`config.mk`:
```
export PLATFORM = ihp-sg13g2
export DESIGN_NAME = if_fetch_unit
export DESIGN_NICKNAME = d
export VERILOG_FILES = /design/src/rtl/if_fetch_unit.sv
export SDC_FILE = /design/constraint.sdc
export NUM_CORES = 1
export LEC_CHECK = 0
export BUFFER_PORTS_ARGS = -buffer_cell sg13g2_buf_2
export CORE_ASPECT_RATIO = 0.9
export CORE_UTILIZATION = 53
export DETAILED_ROUTE_END_ITERATION = 7
export PLACE_DENSITY = 0.79
export SYNTH_ARGS = -nofsm -noshare
export SYNTH_HDL_FRONTEND = slang
export SYNTH_SLANG_ARGS = --single-unit
```
`constraint.sdc`:
```
create_clock -name clk_i -period 1.6 [get_ports clk_i]
set_input_delay 0.08 -clock clk_i [delete_from_list [all_inputs] [get_ports clk_i]]
set_output_delay 0.08 -clock clk_i [all_outputs]
set_load 0.1 [all_outputs]
```
`src/rtl/if_fetch_unit.sv`:
```
// Instruction-fetch front end: owns the fetch PC, runs a single-outstanding req/ack
// fetch to instruction memory and buffers returned words in a prefetch queue for decode.
module if_fetch_unit #(
  parameter int          DEPTH    = 4,
  parameter logic [31:0] RESET_PC = 32'h0000_0000
) (
  input  logic                       clk_i,
  input  logic                       rst_n,
  output logic                       imem_req_o,
  output logic [31:0]                imem_addr_o,
  input  logic                       imem_ack_i,
  input  logic [31:0]                imem_data_i,
  input  logic                       stall_i,
  input  logic                       redirect_i,
  input  logic [31:0]                redirect_pc_i,
  output logic [31:0]                instr_o,
  output logic [31:0]                pc_o,
  output logic [31:0]                pc_plus4_o,
  output logic                       valid_o,
  output logic [$clog2(DEPTH):0]     count_o
);

  localparam int PW = $clog2(DEPTH);
  localparam int CW = PW + 1;

  typedef enum logic [1:0] {IDLE, REQ, DRAIN} state_t;

  state_t          state, state_nxt;
  logic [31:0]     fetch_pc, fetch_pc_nxt;
  logic [31:0]     drain_addr;
  logic [CW-1:0]   count, count_nxt;
  logic [PW-1:0]   rd_ptr, wr_ptr;
  logic [31:0]     q_pc    [DEPTH];
  logic [31:0]     q_instr [DEPTH];
  logic            valid, push, pop, room;
  logic [31:0]     redirect_tgt;
  logic            unused_pc_lsbs;

  assign redirect_tgt   = {redirect_pc_i[31:2], 2'b00};
  assign unused_pc_lsbs = &{1'b0, redirect_pc_i[1:0]};

  assign valid = (count != '0);
  assign pop   = valid && !stall_i && !redirect_i;
  assign push  = (state == REQ) && imem_ack_i && !redirect_i;

  // Flush wins over push and pop.
  always_comb begin
    count_nxt = count;
    if (redirect_i)
      count_nxt = '0;
    else if (push && !pop)
      count_nxt = count + CW'(1);
    else if (!push && pop)
      count_nxt = count - CW'(1);
  end

  assign room = (count_nxt < CW'(DEPTH));

  always_comb begin
    state_nxt    = state;
    fetch_pc_nxt = fetch_pc;
    case (state)
      IDLE: begin
        if (redirect_i) begin
          fetch_pc_nxt = redirect_tgt;
          state_nxt    = REQ;
        end else if (room) begin
          state_nxt = REQ;
        end
      end
      REQ: begin
        if (redirect_i) begin
          fetch_pc_nxt = redirect_tgt;
          state_nxt    = imem_ack_i ? REQ : DRAIN;
        end else if (imem_ack_i) begin
          fetch_pc_nxt = fetch_pc + 32'd4;
          state_nxt    = room ? REQ : IDLE;
        end
      end
      DRAIN: begin
        // The stale request must complete before the new target can go out.
        if (redirect_i)
          fetch_pc_nxt = redirect_tgt;
        if (imem_ack_i)
          state_nxt = REQ;
      end
      default: state_nxt = IDLE;
    endcase
  end

  always_ff @(posedge clk_i or negedge rst_n) begin
    if (!rst_n) begin
      state    <= IDLE;
      fetch_pc <= RESET_PC;
      count    <= '0;
      rd_ptr   <= '0;
      wr_ptr   <= '0;
    end else begin
      state    <= state_nxt;
      fetch_pc <= fetch_pc_nxt;
      count    <= count_nxt;
      if (redirect_i) begin
        rd_ptr <= '0;
        wr_ptr <= '0;
      end else begin
        if (push) wr_ptr <= wr_ptr + PW'(1);
        if (pop)  rd_ptr <= rd_ptr + PW'(1);
      end
    end
  end

  always_ff @(posedge clk_i) begin
    if (push) begin
      q_pc[wr_ptr]    <= fetch_pc;
      q_instr[wr_ptr] <= imem_data_i;
    end
    if (state == REQ && redirect_i && !imem_ack_i)
      drain_addr <= fetch_pc;
  end

  assign imem_req_o  = (state != IDLE);
  assign imem_addr_o = (state == DRAIN) ? drain_addr : fetch_pc;
  assign valid_o     = valid;
  assign count_o     = count;
  assign instr_o     = valid ? q_instr[rd_ptr] : 32'h0;
  assign pc_o        = valid ? q_pc[rd_ptr] : 32'h0;
  assign pc_plus4_o  = valid ? (q_pc[rd_ptr] + 32'd4) : 32'h0;

endmodule

```
==> impl_metrics.tcl, run 1 <==
set metrics [dict create \
    status "finished with violations" \
    failed_checks "negative setup slack" \
    cp-end-kind "output port" \
    worst_path_dominant_cell_family "simple AND/OR/NAND/NOR gates" \
    clk_pin_slew_ps 30 \
    fin_ws_ps -561 \
    cts_buffers 49 \
    post_drt_wl_per_cell_um 32.8 \
    rsz0062_at_grt "yes" \
    worstPathMaxFanout 6 \
    ioPinCount 202 \
    dieWidth_um 280 \
    ir_drop_mv 11.0 \
    totalWireLength_um 63900 \
    dr_total_vias 11880 \
    comb_power_share_pct 42.0 \
    taps 0 \
    finalHoldViolations 0 \
    grt_max_degree 9 \
    grt_pass1_wl_um 94600 \
    max_freq_ghz 0.463 \
    worstMarginPinSlew_ps 335 \
    swShare_pct 30.1 \
    clock_power_share_pct 16.4 \
    startpoint_type "flop" \
    cts_htree_levels 3 \
    ys_seq_area_share_pct 54.4 \
    syn-instance-count 1253 \
    drv_fanout 0 \
    relSlewSlack_pct 86.7 \
    ys.warnings.count 1 \
    grt_pass1_vias 12510 \
    synth_top_cell_by_area "dfrbpq_1" \
    io_buffers 193 \
    yosys-top-cells-area "dfrbpq_1 (54%), mux2_1 (19%), mux4_1 (8.3%)" \
    critPathKind "flop to output port" \
    floorplan.rows 57 \
    path_cells "buf_8 > mux4_1 > nand4_1 > buf_4 > buf_8 > nor2_2 > nand4_1 > or3_1 > a21oi_2 > buf_16" \
    p_per_area_mw_per_mm2 942 \
    finalInstanceArea_mm2 0.0410 \
    clock_latency_ps 310 \
    cp_slowest_cell "nand4_1" \
    p_seq_share_pct 41.6 \
    synth.distinct_cells 35 \
    cts.sinks 317 \
    track_usage_pct 11.2 \
    cellLeakagePower_nw 1190 \
    drive_gt1_share_pct 24.4 \
    postSynthAreaPerCell_um2 22.8 \
    slew_viol_final 0 \
    clockBufferDepth 3 \
    cts_tree "done" \
    synth_seq_cells 317 \
    start_util_pct 54.3 \
    yosysTopAreaCellShare_pct 54.4 \
    arrival_ps 2080 \
    antenna_found_initial 0 \
    internal_power_mw 27.0 \
    drc_errors 0 \
    place_congestion 0.535 \
    setup_violations 27 \
    hp-class "input pin to flop" \
    chipHeight_um 255 \
    period_share_pct 135 \
    first_pass_iters 5 \
    total_power_mw 38.6 \
    ctsRootBufferMaster "buf_8" \
    core-area_mm2 0.0526 \
    critPathMaxStageDelay_ps 250 \
    synth.cell_area_mm2 0.0286 \
    power.net_switching_mw 11.6 \
    dp_cells 1830 \
    final_net_count 2017 \
    drt_iter0_drc 731 \
    post-route-min-period_ps 2160 \
    required_ps 1520 \
    dp_hpwl_um 46800 \
    area_growth_pct 43.4 \
    clock_skew_ps 5.64 \
    maxCapViolCount 0 \
    gr-total-overflow 0 \
    cp_num_buf_inv 4 \
    antenna_cells 0 \
    fin_cells 1947 \
    dieArea_mm2 0.0714 \
    drtAntennaViolNets 0 \
    vias_per_cell 6.10 \
    placed_area_mm2 0.0375 \
]
==> power by group through the flow <==
| stage | sequential, mW | clock (mW) | combinational (mW) |
|---|---|---|---|
| floorplan | 15.5 | 0 | 9.53 |
| global placement | 15.9 | 0 | 15.3 |
| detailed placement | 16.1 | 0 | 15.6 |
| CTS | 16.0 | 6.34 | 15.9 |
| global route | 16.3 | 6.63 | 16.9 |
| finish | 16.1 | 6.34 | 16.2 |
==> registers in the layout, indices dropped and copies added, names as in the netlist <==
register / count
state: 2
drain_addr: 30
q_pc: 120
fetch_pc: 30
rd_ptr: 2
wr_ptr: 2
count_o: 3
q_instr: 128
==> worst min-delay path, delay by kind of cell <==
family	cells	cell delay [ps]
AO/OA/AOI/OAI	2	160
buffers and inverters	1	60
==> final timing paths <==
path / startpoint / to / slack (ps) / cells past startpoint
worst min register to register: q_instr[2][31] / q_instr[2][31] / 310 / 1
min in group asynchronous: rst_n / fetch_pc[5] / 30 / 1
worst max register to register: fetch_pc[3] / fetch_pc[29] / 90 / 7
worst min-delay path: redirect_pc_i[4] / fetch_pc[4] / 20 / 3
max in group asynchronous: rst_n / fetch_pc[23] / 1150 / 3
worst max-delay path: rd_ptr[0] / pc_plus4_o[31] / -560 / 10
==> layer usage <==
layer	global-route usage, %	wire length (µm)
Metal2	28.7	35400
Metal3	17.1	26400
Metal4	0.185	2080
Metal5	0	2
==> stage by stage <==
step	setup slack (ps)	setup TNS (ps)	hold slack [ps]	utilization, %
global route	-636	-13700	0.0727	77.8
detailed placement	-185	-1330	243	71.2
floorplan	-120	-667	177	-
global placement	-155	-645	232	71.2
finish	-561	-11010	22.4	77.8
CTS	-411	-11870	0.894	76.9
==> layout by cell type, fill, tap and decap left out, types with 21 or more instances in the layout <==
cell	instances
dfrbpq_1	313
mux2_1	298
tiehi	278
buf_1	150
buf_16	147
buf_2	140
mux4_1	62
nor2b_2	61
o21ai_1	49
dlygate4sd3_1	43
nand2_1	40
buf_8	36
nor2_2	34
nor2_1	33
buf_4	28
a21oi_1	27
nor3_1	22
inv_1	21
==> synthesized netlist by cell type <==
cell type and count:
a21o_1 11, a21oi_1 27, a21oi_2 1, a221oi_1 4, a22oi_1 9, and2_1 8
and3_1 10, and4_1 4, buf_1 91, buf_16 1, buf_2 36, buf_4 1
buf_8 3, dfrbpq_1 317, inv_1 21, mux2_1 299, mux4_1 62, nand2_1 47
nand2b_1 5, nand3_1 11, nand3b_1 4, nand4_1 19, nor2_1 67, nor2b_1 65
nor3_1 28, nor3_2 2, nor4_1 11, o21ai_1 49, or2_1 4, or3_1 2
or4_1 1, tiehi 1, tielo 1, xnor2_1 19, xor2_1 12
==> cell families after synthesis <==
group	share of synthesized area, %
muxes	27.3
DFF	54.4
and+or+nand+nor	8.96
buffers and inverters	4.31
AOI/OAI and AO/OA	3.50
xor gates and xnor gates	1.57
other	0.0508
==> cell type report <==
| type | instances | area (µm²) |
|---|---|---|
| Clock buffer | 50 | 2050 |
| Fill cell | 1780 | 11700 |
| Inverter | 21 | 114 |
| Multi-Input combinational cell | 781 | 12300 |
| Sequential cell | 317 | 15500 |
| Tie cell | 284 | 2060 |
| Timing Repair Buffer | 494 | 8930 |
==> timing repair <==
item,in CTS,in global routing
setup buffers,13,12
hold buffers,42,1
hold endpoints to repair,135,1
endpoints found under the setup margin,63,276
resized for setup,34,80
pin swaps,22,23
Note: power is estimated with default switching activity, not from simulation.
==> inputs of run 2 (changes only) <==
--- a/config.mk
+++ b/config.mk
@@ -10,6 +10,7 @@
 export CORE_UTILIZATION = 53
 export DETAILED_ROUTE_END_ITERATION = 7
 export PLACE_DENSITY = 0.79
+export SKIP_CTS_REPAIR_TIMING = 1
 export SYNTH_ARGS = -nofsm -noshare
 export SYNTH_HDL_FRONTEND = slang
 export SYNTH_SLANG_ARGS = --single-unit
==> impl_metrics.tcl, run 2 (same netlist as run 1, synthesis figures left out) <==
set metrics [dict create \
    dp_hpwl_um 46800 \
    dieArea_mm2 0.0714 \
    fill_cells 1818 \
    status "finished with violations" \
    p_per_area_mw_per_mm2 940 \
    rsz0062_at_grt "yes" \
    reg_top3 "q_instr (128), q_pc (120)" \
    cts.sinks 317 \
    max_freq_ghz 0.474 \
    final_common_cell "dfrbpq_1" \
    gr-total-overflow 0 \
    drt_iter0_drc 640 \
    final_net_count 2013 \
    grt_max_degree 9 \
    start_util_pct 54.3 \
    relSlewSlack_pct 84.6 \
    worstMarginPinSlew_ps 387 \
    period_share_pct 132 \
    post-route-min-period_ps 2110 \
    hold_start "redirect_pc_i[7]" \
    track_usage_pct 10.9 \
    final_cell_mix "dfrbpq_1 (313), mux2_1 (298), tiehi (278), buf_1 (158), buf_16 (146)" \
    antenna_cells 0 \
    reg2reg_from "fetch_pc[3]" \
    ioPinCount 202 \
    maxCapViolCount 0 \
    cts_htree_levels 3 \
    ctsRootBufferMaster "buf_8" \
    cts_buffers 49 \
    rr_endpoint "fetch_pc[29]" \
    finalHoldViolations 0 \
    placed_area_mm2 0.0375 \
    highest_layer "Metal5" \
    ir_drop_mv 10.1 \
    clock_latency_ps 300 \
    cts_tree "done" \
    drive_gt1_share_pct 23.8 \
    dr_total_vias 11620 \
    total_power_mw 38.3 \
    grt_pass1_wl_um 91800 \
    setup_violations 41 \
    dp_cells 1830 \
    swShare_pct 29.9 \
    fin_cells 1943 \
    area_growth_pct 42.6 \
    register_area_mm2 0.0155 \
    p_seq_share_pct 41.8 \
    metal2_length_um 34200 \
    startpoint_type "flop" \
    arrival_ps 2030 \
    pre_cts_ws_ps -185 \
    chipHeight_um 255 \
    clock_skew_ps 6.05 \
    required_ps 1520 \
    drc_errors 0 \
    top_register "q_instr" \
    clock_power_share_pct 16.5 \
    cp-end-kind "output port" \
    grt_pass1_vias 12267 \
    reg2regPathDepth 7 \
    finalInstanceArea_mm2 0.0407 \
    floorplan.rows 57 \
    cellLeakagePower_nw 1190 \
    failed_checks "negative setup slack" \
    r2r_slack_ps 100 \
    power.net_switching_mw 11.5 \
    holdPathStages 3 \
    drtAntennaViolNets 0 \
    critPathKind "flop to output port" \
    wl_metal3_um 25800 \
    fin_ws_ps -509 \
    post_drt_wl_per_cell_um 31.8 \
    dieWidth_um 280 \
    hp-class "input pin to flop" \
    clk_pin_slew_ps 30 \
    first_pass_iters 5 \
    totalWireLength_um 61900 \
    core-area_mm2 0.0526 \
    drv_fanout 0 \
    min_to "fetch_pc[7]" \
    io_buffers 193 \
    slew_viol_final 0 \
    clockBufferDepth 3 \
    comb_power_share_pct 41.8 \
    multi_input_area_mm2 0.0123 \
    worstPathMaxFanout 7 \
    place_congestion 0.535 \
    antenna_found_initial 0 \
    internal_power_mw 26.9 \
    largest_reg_flops 128 \
    wl_metal4_um 1820 \
    vias_per_cell 5.98 \
    taps 0 \
]
==> run 2: cell count changes in the layout (fill, tap and decap cells not counted), sizes merged <==
cell         delta
dlygate4sd3     -2
buf             -2
==> run 2: worst max-delay path by stage <==
stage | start | endpoint | slack, ps | cells past startpoint
floorplan | rd_ptr[0] | pc_plus4_o[31] | -120 | 7
global placement | rd_ptr[0] | pc_plus4_o[31] | -160 | 10
detailed placement | rd_ptr[0] | pc_plus4_o[31] | -190 | 10
CTS | rd_ptr[0] | pc_plus4_o[31] | -540 | 10
global route | rd_ptr[0] | pc_plus4_o[31] | -650 | 10
finish | rd_ptr[0] | pc_plus4_o[31] | -510 | 10
==> run 2: critical path, cell delays in order, from the launching register on <==
cell	delay, ps
dfrbpq_2	200
buf_8	90
buf_16	80
buf_16	80
mux4_1	230
nand4_1	210
nor2_2	120
nand4_1	220
o21ai_1	210
a21oi_2	150
buf_16	120
==> run 2: per-stage QoR <==
step / hold WS [ps] / setup TNS, ps / utilization (%)
finish: 21.6 / -11150 / 77.4
global route: 1.18 / -16410 / 77.4
CTS: -94.4 / -17750 / 75.1
detailed placement: 243 / -1330 / 71.2
global placement: 232 / -645 / 71.2
floorplan: 177 / -667 / -
==> run 2: layout make-up <==
type | instances | share of cell area [%]
tie | 284 | 5.06
inverter | 21 | 0.281
timing repair buffer | 490 | 21.4
clock buffer | 50 | 5.03
sequential | 317 | 38.1
multi-input combinational | 781 | 30.1
==> run 2: power by group through the flow <==
stage                     Combinational [mW]  Sequential [mW]  Clock, mW
after floorplan                         9.53             15.5          0
after global placement                  15.3             15.9          0
after detailed placement                15.6             16.1          0
after CTS                               15.7             16.0       6.34
after global routing                    16.7             16.2       6.63
final                                   16.0             16.0       6.31
==> run 2: routing by layer <==
metal,global-route usage [%],vias up
Metal5,0,-
Metal4,0.173,2
Metal3,16.9,268
Metal2,27.5,5484
Metal1,-,5866
==> inputs of run 3 (changes only) <==
--- a/config.mk
+++ b/config.mk
@@ -5,11 +5,11 @@
 export SDC_FILE = /design/constraint.sdc
 export NUM_CORES = 1
 export LEC_CHECK = 0
-export BUFFER_PORTS_ARGS = -buffer_cell sg13g2_buf_2
 export CORE_ASPECT_RATIO = 0.9
-export CORE_UTILIZATION = 53
+export CORE_UTILIZATION = 56
 export DETAILED_ROUTE_END_ITERATION = 7
-export PLACE_DENSITY = 0.79
+export DONT_BUFFER_PORTS = 1
+export PLACE_DENSITY = 0.78
 export SKIP_CTS_REPAIR_TIMING = 1
 export SYNTH_ARGS = -nofsm -noshare
 export SYNTH_HDL_FRONTEND = slang
==> impl_metrics.tcl, run 3 (same netlist as run 1, synthesis figures left out) <==
set metrics [dict create \
    drtAntennaViolNets 0 \
    first_pass_iters 5 \
    worstMarginPinSlew_ps 544 \
    reg_top3 "q_instr (128), q_pc (120)" \
    top_register "q_instr" \
    maxCapViolCount 0 \
    antenna_cells 0 \
    max_freq_ghz 0.489 \
    drt_iter0_drc 721 \
    finalHoldViolations 0 \
    dp_hpwl_um 45100 \
    drv_fanout 1 \
    total_power_mw 36.3 \
    clock_skew_ps 6.98 \
    dieArea_mm2 0.0681 \
    cts_tree "done" \
    vias_per_cell 6.11 \
    failed_checks "max-fanout violations, negative setup slack" \
    worstPathMaxFanout 8 \
    drive_gt1_share_pct 21.2 \
    chipHeight_um 249 \
    grt_pass1_vias 11665 \
    relSlewSlack_pct 78.3 \
    status "finished with violations" \
    floorplan.rows 56 \
    antenna_found_initial 0 \
    ioPinCount 202 \
    clk_pin_slew_ps 30 \
    clockBufferDepth 3 \
    post-route-min-period_ps 2050 \
    fill_cells 1850 \
    largest_reg_flops 128 \
    grt_max_degree 40 \
    wl_metal4_um 2510 \
    dieWidth_um 273 \
    cts_buffers 49 \
    fin_ws_ps -446 \
    place_congestion 0.546 \
    metal2_length_um 31800 \
    startpoint_type "flop" \
    register_area_mm2 0.0155 \
    dr_total_vias 11472 \
    grt_pass1_wl_um 86400 \
    taps 0 \
    clock_latency_ps 310 \
    fin_util_pct 76.2 \
    post_drt_wl_per_cell_um 32.4 \
    final_cell_mix "dfrbpq_1 (309), mux2_1 (298), tiehi (278), buf_8 (133), buf_1 (132)" \
    cts_htree_levels 3 \
    ir_drop_mv 16.0 \
    wl_metal3_um 26700 \
    core-area_mm2 0.0503 \
    ctsRootBufferMaster "buf_8" \
    critPathKind "flop to output port" \
    area_growth_pct 34.1 \
    totalWireLength_um 61000 \
    p_per_area_mw_per_mm2 948 \
    final_net_count 1949 \
    period_share_pct 128 \
    finalSetupTns_ps -9780 \
    required_ps 1520 \
    slew_viol_final 0 \
    arrival_ps 1970 \
    multi_input_area_mm2 0.0122 \
    cellLeakagePower_nw 1120 \
    hp-class "input pin to flop" \
    track_usage_pct 10.9 \
    gr-total-overflow 0 \
    io_buffers 0 \
    cts.sinks 317 \
    rsz0062_at_grt "yes" \
    start_util_pct 56.8 \
    cp-end-kind "output port" \
    drc_errors 0 \
    timing.hold.ws_ps 25.3 \
    setup_violations 110 \
    final_common_cell "dfrbpq_1" \
]
[run 3: critical path, stage by stage, from the launching register on]
cell and delay [ps]:
dfrbpq_2 210, buf_8 90, buf_16 80, buf_1 70
mux4_1 220, buf_2 130, nand2_1 120, nor2_1 100
nand4_1 150, buf_1 110, buf_1 70, xnor2_1 100
nor2_2 80, buf_8 120
[run 3: cell type report]
type,count,share of cell area [%]
sequential,317,40.6
multi-input combinational,781,31.9
timing repair buffer,426,16.5
tie,284,5.38
clock buffer,50,5.35
inverter,21,0.308
[run 3: metrics by stage]
| step | instances | area, µm² | setup WS (ps) |
|---|---|---|---|
| after floorplan | 1535 | 31000 | -120 |
| after global placement | 1738 | 34500 | -97.5 |
| after detailed placement | 1738 | 34500 | -125 |
| after CTS | 1788 | 36600 | -474 |
| after global routing | 1879 | 38300 | -537 |
| final | 1879 | 38300 | -446 |
[run 3: layer usage]
metal | global-route usage (%) | up-vias | share of wire (%)
Metal1 | - | 5753 | -
Metal2 | 26.0 | 5349 | 52
Metal3 | 17.9 | 364 | 44
Metal4 | 0.226 | 6 | 4.1
Metal5 | 0 | - | 0.026
[run 3: report_power, final]
part	switching [mW]	internal, mW	total, mW
clock	2.22	4.08	6.30
combinational	7.68	6.38	14.1
sequential	1.16	14.8	16.0
[run 3: worst paths after layout]
check                           slack [ps]             end        start  cells past startpoint
worst max-delay path                  -450  pc_plus4_o[29]    rd_ptr[0]                     13
worst min-delay path                    30      count_o[2]      stall_i                      4
worst max register to register          50    fetch_pc[20]  fetch_pc[2]                      7
worst min register to register         310     q_pc[1][24]  q_pc[1][24]                      1
max in group asynchronous             1110      count_o[2]        rst_n                      2
min in group asynchronous              460    fetch_pc[21]        rst_n                      2
